--- src/rtl/linear_retire_queue.sv ---
// In-order retire queue: accepts allocated local-buffer regions, issues each once,
// returns a free pulse per retirement and a blkdone pulse once every region has retired.
module linear_retire_queue #(
    parameter int unsigned LBW    = 16,
    parameter int unsigned N_ICFG = 4,
    parameter int unsigned DEPTH  = 4,
    localparam int unsigned ICFG_BW = $clog2(N_ICFG + 1),
    localparam int unsigned PBW     = $clog2(DEPTH),
    localparam int unsigned OBW     = $clog2(DEPTH + 1)
) (
    input  logic               i_clk,
    input  logic               i_rst,
    input  logic               linear_rdy,
    output logic               linear_ack,
    input  logic [LBW-1:0]     i_linear,
    input  logic [ICFG_BW-1:0] i_linear_id,
    output logic               issue_rdy,
    input  logic               issue_ack,
    output logic [LBW-1:0]     o_issue_linear,
    output logic [ICFG_BW-1:0] o_issue_id,
    output logic [PBW-1:0]     o_issue_slot,
    input  logic               retire_dval,
    output logic               free_dval,
    output logic [ICFG_BW-1:0] o_free_id,
    input  logic               blkend_dval,
    output logic               blkdone_dval,
    output logic [OBW-1:0]     o_occupancy
);

    localparam logic [OBW-1:0] FULL_OCC = OBW'(DEPTH);

    logic [LBW-1:0]     mem_lin_q [DEPTH];
    logic [LBW-1:0]     mem_lin_d [DEPTH];
    logic [ICFG_BW-1:0] mem_id_q  [DEPTH];
    logic [ICFG_BW-1:0] mem_id_d  [DEPTH];

    logic [PBW-1:0]     wr_ptr_q, wr_ptr_d;
    logic [PBW-1:0]     iss_ptr_q, iss_ptr_d;
    logic [PBW-1:0]     ret_ptr_q, ret_ptr_d;
    logic [OBW-1:0]     occ_q, occ_d;
    logic [OBW-1:0]     niss_q, niss_d;
    logic               pend_q, pend_d;
    logic               free_dval_q, free_dval_d;
    logic [ICFG_BW-1:0] free_id_q, free_id_d;
    logic               blkdone_q, blkdone_d;

    logic accept_fire;
    logic issue_fire;
    logic retire_fire;
    logic blk_req;

    always_comb begin
        accept_fire = linear_rdy && (occ_q != FULL_OCC) && !pend_q;
        issue_fire  = issue_ack && (occ_q > niss_q);
        retire_fire = retire_dval && (niss_q != '0);

        mem_lin_d = mem_lin_q;
        mem_id_d  = mem_id_q;
        wr_ptr_d  = wr_ptr_q;
        iss_ptr_d = iss_ptr_q;
        ret_ptr_d = ret_ptr_q;

        if (accept_fire) begin
            mem_lin_d[wr_ptr_q] = i_linear;
            mem_id_d[wr_ptr_q]  = i_linear_id;
            wr_ptr_d            = wr_ptr_q + PBW'(1);
        end
        if (issue_fire) begin
            iss_ptr_d = iss_ptr_q + PBW'(1);
        end
        if (retire_fire) begin
            ret_ptr_d = ret_ptr_q + PBW'(1);
        end

        occ_d  = occ_q + OBW'(accept_fire) - OBW'(retire_fire);
        niss_d = niss_q + OBW'(issue_fire) - OBW'(retire_fire);

        free_dval_d = retire_fire;
        free_id_d   = retire_fire ? mem_id_q[ret_ptr_q] : free_id_q;

        // A block end raised while one is already pending simply merges into it.
        blk_req   = pend_q || blkend_dval;
        blkdone_d = blk_req && (occ_d == '0);
        pend_d    = blk_req && (occ_d != '0);
    end

    always_ff @(posedge i_clk or posedge i_rst) begin
        if (i_rst) begin
            for (int unsigned i = 0; i < DEPTH; i++) begin
                mem_lin_q[i] <= '0;
                mem_id_q[i]  <= '0;
            end
            wr_ptr_q    <= '0;
            iss_ptr_q   <= '0;
            ret_ptr_q   <= '0;
            occ_q       <= '0;
            niss_q      <= '0;
            pend_q      <= 1'b0;
            free_dval_q <= 1'b0;
            free_id_q   <= '0;
            blkdone_q   <= 1'b0;
        end else begin
            mem_lin_q   <= mem_lin_d;
            mem_id_q    <= mem_id_d;
            wr_ptr_q    <= wr_ptr_d;
            iss_ptr_q   <= iss_ptr_d;
            ret_ptr_q   <= ret_ptr_d;
            occ_q       <= occ_d;
            niss_q      <= niss_d;
            pend_q      <= pend_d;
            free_dval_q <= free_dval_d;
            free_id_q   <= free_id_d;
            blkdone_q   <= blkdone_d;
        end
    end

    assign linear_ack     = accept_fire;
    assign issue_rdy      = occ_q > niss_q;
    assign o_issue_linear = mem_lin_q[iss_ptr_q];
    assign o_issue_id     = mem_id_q[iss_ptr_q];
    assign o_issue_slot   = iss_ptr_q;
    assign free_dval      = free_dval_q;
    assign o_free_id      = free_id_q;
    assign blkdone_dval   = blkdone_q;
    assign o_occupancy    = occ_q;

endmodule

--- config.mk ---
export PLATFORM = asap7
export DESIGN_NAME = linear_retire_queue
export DESIGN_NICKNAME = d
export VERILOG_FILES = /design/src/rtl/linear_retire_queue.sv
export SDC_FILE = /design/constraint.sdc
export NUM_CORES = 1
export LEC_CHECK = 0
export BUFFER_PORTS_ARGS = -buffer_cell BUFx2_ASAP7_75t_R
export CAP_MARGIN = 40
export CORE_ASPECT_RATIO = 1.75
export CORE_UTILIZATION = 45
export CORNER = BC
export DETAILED_ROUTE_END_ITERATION = 12
export PLACE_DENSITY_LB_ADDON = 0.1
export SLEW_MARGIN = 20
export SYNTH_ARGS = -nofsm -noshare
export SYNTH_HDL_FRONTEND = slang
export SYNTH_SLANG_ARGS = --single-unit
--- constraint.sdc ---
# times in ps, capacitances in fF
create_clock -name i_clk -period 225 [get_ports i_clk]
set_input_delay 45 -clock i_clk [delete_from_list [all_inputs] [get_ports i_clk]]
set_output_delay 45 -clock i_clk [all_outputs]
set_load 5 [all_outputs]
==> flow_summary.json, run 1 <==
{
  "slowest_delay_ps": 48,
  "crit_path_end_kind": "output port",
  "crit_path_start_kind": "register",
  "slew_headroom_pct": 65.6,
  "drt_iter0_markers": 89,
  "min_period_ps": 249,
  "grt_pass1_wl_um": 2320,
  "synth_warnings": 1,
  "synth_comb_area_leader": "compound AO/OA/AOI/OAI gates",
  "setup_ws_ps": -24.2,
  "cts-hold-fix-buffers": 0,
  "via_per_inst": 6.16,
  "tns_ps": -438,
  "synth_seq_area_share_pct": 50.2,
  "synth-seq-cells": 94,
  "grt_setup_unrepaired": "true",
  "htreeDepth": 3,
  "hold_viol": 0,
  "path_class": "register to output port",
  "setup_violations": 22,
  "yosys-top-cells-area": "DFFASRHQNx1, NAND2x1, OA21x2",
  "syn_to_final_growth_pct": 23.1,
  "synthDistinctLibCells": 30,
  "outcome": "complete, but fails checks",
  "netlist_instances": 476,
  "core_area_sq_um": 156,
  "path_delay_family": "buffers and inverters",
  "io_pins": 56,
  "synth_compound_area_share_pct": 23.0,
  "synthSimpleGateAreaFrac_pct": 17.2,
  "fmax_mhz": 4010,
  "r2r-start": "niss_q[1]",
  "worstPathMaxFanout": 14,
  "synthAdderAreaFrac_pct": 0.759,
  "avgSynthCellArea_sq_um": 0.149,
  "final_common_cell": "NAND2x1",
  "io_buffers": 55,
  "via_count": 4784,
  "layout-drive-gt1-share_pct": 41.4,
  "critPathLaunch": "o_issue_slot[0]",
  "fin_crit_sh_pct": 111,
  "final_cell_mix": "NAND2x1, DFFASRHQNx1, TIEHIx1",
  "syn_area_sq_um": 71.0,
  "fp.dieW_um": 11.5,
  "avgRoutedWirePerCell_um": 1.85,
  "crit_chain": "BUFx6f > BUFx12f > NAND2x1 > OA211x2 > AO21x1 > BUFx3",
  "dr.pass1.iters": 4,
  "cts_tree": "built",
  "skew_ps": 4.11,
  "clockBufferDepth": 2,
  "min_from": "i_linear[2]",
  "path_clk_slew_ps": 23,
  "critPathBufInv": 3,
  "async_reset_ff_share_pct": 100,
  "antenna_left": 0,
  "grt-ovfl-total": 0,
  "cts_buffers": 9,
  "drv_cap": 0,
  "cts_sinks": 94,
  "initial_core_util_pct": 45.6,
  "power_w": 0.00410,
  "cts_root_buffer": "BUFx4",
  "finish.utilization_pct": 56.2,
  "critical_path_arrival_ps": 204,
  "peakVddDrop_mv": 12.1,
  "ys_dominant_reg_cell": "DFFASRHQNx1",
  "slew_viol_final": 0,
  "synth_top_cell_by_area": "DFFASRHQNx1",
  "nNetsFinal": 676,
  "dpl.hpwl_um": 952,
  "die_y_um": 18.6,
  "synth_top_area_share_pct": 50.2,
  "crit_slowest_cell": "DFFASRHQNx1",
  "violations": "setup timing",
  "hold_class": "input port to register",
  "drc": 0,
  "routed_wl_um": 1430,
  "worst_ep_required_time_ps": 180,
  "grt_usage_pct": 8.45,
  "rows": 61,
  "die-area_sq_um": 214,
  "p_leak_nw": 46.0,
  "synthXorXnorAreaFrac_pct": 2.52,
  "power_density_mw_per_mm2": 46900,
  "antenna_cells": 0,
  "grt_max_degree": 39,
  "clock_latency_ps": 49,
  "place.gp.congestion": 0.522,
  "grt_pass1_vias": 4615,
  "worstMarginPinSlew_ps": 110
}
## final cells by class
type	count	area (sq um)
clock buffer	11	1.22
multi-input combinational	307	31.0
tap	122	3.56
tie	94	4.11
clock inverter	5	0.496
sequential	94	35.6
fill	850	68.2
timing repair buffer	99	9.26
inverter	44	2.16
## stage by stage
step	cell area (sq um)	hold WS (ps)	setup slack (ps)	cells
after floorplan	75.1	38.0	-33.9	569
after global placement	83.4	39.4	-11.5	747
after detailed placement	83.4	39.7	-12.5	747
after CTS	87.0	9.47	-24.1	773
after global routing	87.4	8.15	-31.4	776
final	87.4	11.3	-24.2	776
## report_power, final
group	switching, W	internal [W]
clock	0.000229	0.000149
sequential	0.000259	0.00109
combinational	0.00110	0.00128
## what timing repair did
action                                 4_1_cts  5_1_grt
setup buffers                                8        3
cloned                                       2        0
resized for setup                           43        4
pin swaps                                    2        5
setup endpoints to repair                   23       24
endpoints found under the hold margin        0        0
## cell families after synthesis
group | count (synthesis)
other | 1
adder cells (fa/ha/maj) | 3
AO/OA/AOI/OAI | 155
buffers and inverters | 74
XOR/XNOR | 11
AND/OR/NAND/NOR | 138
flip-flops | 94
## worst paths after layout
check	slack, ps	to	depth (start not counted)
min in group asynchronous	13	mem_id_q[1]	2
worst max-delay path	-24	o_issue_linear[10]	6
worst max register to register	-13	pend_q	10
worst min register to register	40	o_free_id[1]	1
max in group asynchronous	145	mem_lin_q[45]	3
worst min-delay path	11	mem_lin_q[50]	2
## metal layers
metal	track usage [%]	wire, um	vias to the layer above
M7	0	0	-
M1	-	-	1794
M4	1.83	90	41
M5	2.84	44	0
M3	19.1	796	208
M6	0	0	0
M2	17.2	500	2741
## flip-flops by register name, indices dropped and copies added, names as in the netlist
name          cells
o_occupancy       3
ret_ptr_q         2
mem_lin_q        64
wr_ptr_q          2
blkdone_dval      1
free_dval         1
mem_id_q         12
o_free_id         3
o_issue_slot      2
niss_q            3
pend_q            1
## cell usage after synthesis, types with 3 or more instances
| cell | count |
|---|---|
| NAND2x1 | 101 |
| BUFx4f | 3 |
| AND2x2 | 7 |
| OR3x1 | 4 |
| OA211x2 | 26 |
| OAI21x1 | 20 |
| AO21x1 | 24 |
| OR2x2 | 20 |
| INVx1 | 42 |
| XNOR2x2 | 8 |
| AOI21x1 | 3 |
| BUFx3 | 5 |
| BUFx2 | 21 |
| OA21x2 | 80 |
| DFFASRHQNx1 | 94 |
(Power assumes the default switching activity.)
==> run 2: changes to the inputs <==
CTS_BUF_LIST = BUFx8_ASAP7_75t_R   (was unset)
==> run 2 against run 1 <==
- the flow still finishes with violations (setup timing)
- clock skew fell by 0.63 ps
- via count fell by 0.15%
- worst setup slack improved by 9.5 ps
- utilization fell by 0.11 points
- power rose by 0.83%
- critical endpoint unchanged
==> flow_summary.json, run 2 (synthesized netlist as in run 1, its figures left out) <==
{
  "outcome": "complete, but fails checks",
  "violations": "setup timing",
  "slew_headroom_pct": 64.8,
  "slew_viol_final": 0,
  "cts_sinks": 94,
  "via_per_inst": 6.20,
  "hold_class": "input port to register",
  "peakVddDrop_mv": 12.4,
  "tns_ps": -250,
  "grt_pass1_vias": 4569,
  "grt_usage_pct": 8.44,
  "antenna_left": 0,
  "worstMarginPinSlew_ps": 113,
  "skew_ps": 3.48,
  "use_m2_pct": 17.4,
  "io_pins": 56,
  "top_register": "mem_lin_q",
  "dpl.cell_count": 747,
  "cts_root_buffer": "BUFx8",
  "fp.dieW_um": 11.5,
  "grt_pass1_wl_um": 2310,
  "layout-drive-gt1-share_pct": 40.7,
  "dr.pass1.iters": 4,
  "finalInstanceArea_sq_um": 87.3,
  "io_buffers": 55,
  "via_count": 4777,
  "die-area_sq_um": 214,
  "path_class": "register to output port",
  "drv_cap": 0,
  "dpl_cell_area_sq_um": 83.4,
  "grt_setup_unrepaired": "true",
  "fin_crit_sh_pct": 107,
  "p_leak_nw": 45.7,
  "busiest_layer": "M3",
  "crit_path_end_kind": "output port",
  "final_common_cell": "NAND2x1",
  "drc": 0,
  "place.gp.congestion": 0.522,
  "worst_ep_required_time_ps": 180,
  "critical_path_arrival_ps": 195,
  "routed_wl_um": 1430,
  "hold_viol": 0,
  "crit_path_start_kind": "register",
  "clock_latency_ps": 43,
  "cts-hold-fix-buffers": 0,
  "setup_violations": 21,
  "die_y_um": 18.6,
  "rows": 61,
  "antenna_cells": 0,
  "clockBufferDepth": 2,
  "cts_tree": "built",
  "m4_usage_pct": 2.11,
  "fmax_mhz": 4170,
  "fillCellCount": 843,
  "worstPathMaxFanout": 14,
  "largestRegisters": "mem_lin_q: 64 flops, mem_id_q: 12 flops",
  "nNetsFinal": 671,
  "final_cell_mix": "NAND2x1, DFFASRHQNx1, TIEHIx1",
  "dpl.hpwl_um": 952,
  "largest_register_ffs": 64,
  "avgRoutedWirePerCell_um": 1.85,
  "syn_to_final_growth_pct": 22.8,
  "layout.cells.non_filler": 771,
  "fin_worst_hold_slack_ps": 18.6,
  "power_density_mw_per_mm2": 47400,
  "core_area_sq_um": 156,
  "initial_core_util_pct": 45.6,
  "use_m3_pct": 19.0,
  "setup_ws_ps": -14.7,
  "grt-ovfl-total": 0,
  "path_clk_slew_ps": 17,
  "min_period_ps": 240,
  "drt_iter0_markers": 110,
  "htreeDepth": 3,
  "grt_max_degree": 39,
  "cts_buffers": 9
}
[run 2: cell types whose count changed in the layout (fill, tap and decap cells not counted), sizes merged]
| cell | change |
|---|---|
| INV | +2 |
| BUF | -7 |
[run 2: routing by layer]
metal | wire, um | part of all wire [%]
M4 | 86 | 6.0
M7 | 0 | 0
M6 | 0 | 0
M2 | 509 | 36
M3 | 787 | 55
M5 | 42 | 2.9
[run 2: power breakdown]
part	switching [W]	internal, W	total (W)
Combinational	0.00109	0.00125	0.00235
Sequential	0.000257	0.00109	0.00135
Clock	0.000239	0.000201	0.000439
[run 2: metrics by stage]
| stage | total power (W) | setup WS, ps | utilization (%) |
|---|---|---|---|
| 2_1_floorplan | 0.00315 | -33.9 | - |
| 3_3_place_gp | 0.00355 | -11.5 | 53.6 |
| 3_5_place_dp | 0.00356 | -12.5 | 53.6 |
| 4_1_cts | 0.00416 | -15.2 | 56.0 |
| 5_1_grt | 0.00427 | -21.4 | 56.1 |
| 6_report | 0.00414 | -14.7 | 56.1 |
[run 2: timing repair]
item                       CTS  global route
setup buffers                5             2
hold endpoints to repair     0             0
setup endpoints to repair   23            25
cloned                       2             0
resized for setup           42             1
pin swaps                    1             0
[run 2: path summary, 6_finish.rpt]
kind                                 startpoint  slack, ps                  to  cells after the start
min in group asynchronous                 i_rst         22         mem_id_q[1]                      2
worst min-delay path                i_linear[2]         19       mem_lin_q[50]                      2
worst min register to register     o_free_id[1]         40        o_free_id[1]                      1
max in group asynchronous                 i_rst        136       mem_lin_q[27]                      3
worst max-delay path            o_issue_slot[0]        -15  o_issue_linear[10]                      6
worst max register to register        niss_q[1]        -12              pend_q                     10
[run 2: layout make-up]
class                           instances  area [sq um]  share of cell area [%]
Tap cell                              122          3.56                    4.08
Clock buffer                            9          1.57                    1.80
Inverter                               44          2.16                    2.47
Clock inverter                          7         0.598                   0.685
Multi-Input combinational cell        307          30.9                    35.5
Sequential cell                        94          35.6                    40.8
Timing Repair Buffer                   94          8.69                    9.96
Tie cell                               94          4.11                    4.71
[run 2: critical path: stages, from the launching register on]
cell	delay, ps
DFFASRHQNx1	46
BUFx6f	20
BUFx12f	17
NAND2x1	7
OA211x2	25
AO21x1	16
BUFx3	17
==> run 3: changes to the inputs <==
PLACE_DENSITY_LB_ADDON = 0.3   (was 0.1)
==> run 3 against run 2 <==
- the flow still finishes with violations (setup timing)
- die area stayed put
- via count is 1.2% higher
- clock skew is 0.21 ps lower
- combinational power hardly changed
- critical path depth is 1 higher
- first-iteration DRC count is 0.91% lower
==> flow_summary.json, run 3 (synthesized netlist as in run 1, its figures left out) <==
{
  "grt-ovfl-total": 0,
  "seqPwrFrac_pct": 32.7,
  "critPathLaunch": "o_issue_slot[0]",
  "skew_ps": 3.27,
  "fillCellCount": 822,
  "fp.dieW_um": 11.5,
  "dpl.hpwl_um": 953,
  "hold_class": "input port to register",
  "crit_slowest_cell": "DFFASRHQNx1",
  "crit_path_end_kind": "output port",
  "slew_viol_final": 0,
  "core_area_sq_um": 156,
  "top_register": "mem_lin_q",
  "p_int_w": 0.00257,
  "worst_ep_required_time_ps": 180,
  "clock_latency_ps": 42,
  "violations": "setup timing",
  "initial_core_util_pct": 45.6,
  "power_density_mw_per_mm2": 47200,
  "routed_wl_um": 1420,
  "crit_path_start_kind": "register",
  "fmax_mhz": 4180,
  "p_sw_w": 0.00157,
  "switching_share_pct": 38.0,
  "layout.cells.non_filler": 778,
  "cts_root_buffer": "BUFx8",
  "grt_setup_unrepaired": "true",
  "cts_sinks": 94,
  "path_class": "register to output port",
  "outcome": "complete, but fails checks",
  "dr.pass1.iters": 3,
  "via_count": 4832,
  "final_common_cell": "NAND2x1",
  "final_cell_mix": "NAND2x1, DFFASRHQNx1, TIEHIx1",
  "layout-drive-gt1-share_pct": 41.0,
  "largest_register_ffs": 64,
  "drv_cap": 0,
  "critical_path_arrival_ps": 194,
  "dpl_cell_area_sq_um": 83.6,
  "drt_iter0_markers": 109,
  "drc": 0,
  "slew_headroom_pct": 65.3,
  "dpl.cell_count": 748,
  "p_leak_nw": 46.2,
  "fin_worst_hold_slack_ps": 20.1,
  "ff_latch_area_sq_um": 35.6,
  "finalInstanceArea_sq_um": 87.7,
  "grt_max_degree": 28,
  "cts_buffers": 9,
  "fin_crit_sh_pct": 106,
  "slowest_delay_ps": 43,
  "grt_pass1_vias": 4689,
  "worstPathMaxFanout": 6,
  "clockBufferDepth": 2,
  "avgRoutedWirePerCell_um": 1.82,
  "peakVddDrop_mv": 13.3,
  "min_period_ps": 239,
  "io_buffers": 55,
  "tns_ps": -222,
  "io_pins": 56,
  "grt_usage_pct": 8.39,
  "worstMarginPinSlew_ps": 111,
  "place.gp.congestion": 0.525,
  "setup_violations": 21,
  "die-area_sq_um": 214,
  "antenna_cells": 0,
  "rows": 61,
  "die_y_um": 18.6,
  "pre_cts_slack_ps": -12.1,
  "nNetsFinal": 678,
  "comb_power_share_pct": 57.0,
  "r2r-start": "niss_q[1]",
  "clock_power_share_pct": 10.3,
  "path_clk_slew_ps": 14,
  "multi_input_area_sq_um": 30.9,
  "syn_to_final_growth_pct": 23.5,
  "antenna_left": 0,
  "crit_top_cell": "BUFx3",
  "cts_tree": "built",
  "largestRegisters": "mem_lin_q: 64 flops, mem_id_q: 12 flops",
  "crit_chain": "BUFx3 > INVx3 > BUFx6f > NAND2x1 > OA211x2 > AO21x1 > BUFx3",
  "cts-hold-fix-buffers": 0,
  "grt_pass1_wl_um": 2320,
  "htreeDepth": 3,
  "min_from": "i_linear[12]",
  "hold_viol": 0,
  "setup_ws_ps": -14.4,
  "via_per_inst": 6.21
}
## run 3: cell count changes in the layout (fill, tap and decap cells not counted), sizes merged
| cell | delta |
|---|---|
| INV | -1 |
| BUF | +8 |
## run 3: power groups by stage
stage | logic, W | clock network, W | registers (W)
floorplan | 0.00180 | 0 | 0.00135
global placement | 0.00216 | 0 | 0.00136
global route | 0.00245 | 0.000447 | 0.00137
finish | 0.00236 | 0.000428 | 0.00135
CTS | 0.00234 | 0.000432 | 0.00135
detailed placement | 0.00219 | 0 | 0.00137
## run 3: final timing paths
path	slack (ps)	endpoint	cells past startpoint
max in group asynchronous	135	mem_lin_q[29]	3
hold / removal	20	mem_lin_q[28]	2
hold reg to reg	40	o_free_id[2]	1
setup / recovery	-14	o_issue_id[1]	7
setup reg to reg	-13	pend_q	10
min in group asynchronous	22	mem_lin_q[1]	2
## run 3: per-stage QoR
step / utilization [%] / power, W
global route: 56.4 / 0.00427
detailed placement: 53.7 / 0.00356
floorplan: - / 0.00315
CTS: 56.2 / 0.00413
finish: 56.4 / 0.00414
global placement: 53.7 / 0.00353
## run 3: worst max-delay path, delay by kind of cell (launching register included)
| family | cells | cell delay, ps |
|---|---|---|
| AND/OR/NAND/NOR | 1 | 6 |
| AO/OA/AOI/OAI | 2 | 44 |
| buffers and inverters | 4 | 58 |
| flip-flops | 1 | 43 |
## run 3: timing repair
item	4_1_cts	5_1_grt
gates resized for setup	29	2
cloned	4	0
endpoints found under the setup margin	22	22
pin swaps	2	3
setup buffers	7	4
## run 3: cell type report
| type | count | area share [%] |
|---|---|---|
| inverter | 44 | 2.43 |
| tie | 94 | 4.69 |
| clock buffer | 10 | 1.99 |
| timing repair buffer | 101 | 10.6 |
| multi-input combinational | 307 | 35.3 |
| tap | 122 | 4.05 |
| sequential | 94 | 40.6 |
| clock inverter | 6 | 0.415 |
## run 3: metal layers
metal  up-vias  wire length (um)  global-route usage, %
M1        1797                 -                      -
M2        2770               501                   17.1
M3         231               775                   19.0
M4          34               105                   2.33
M5           0                36                   2.32
M6           0                 0                      0
M7           -                 0                      0
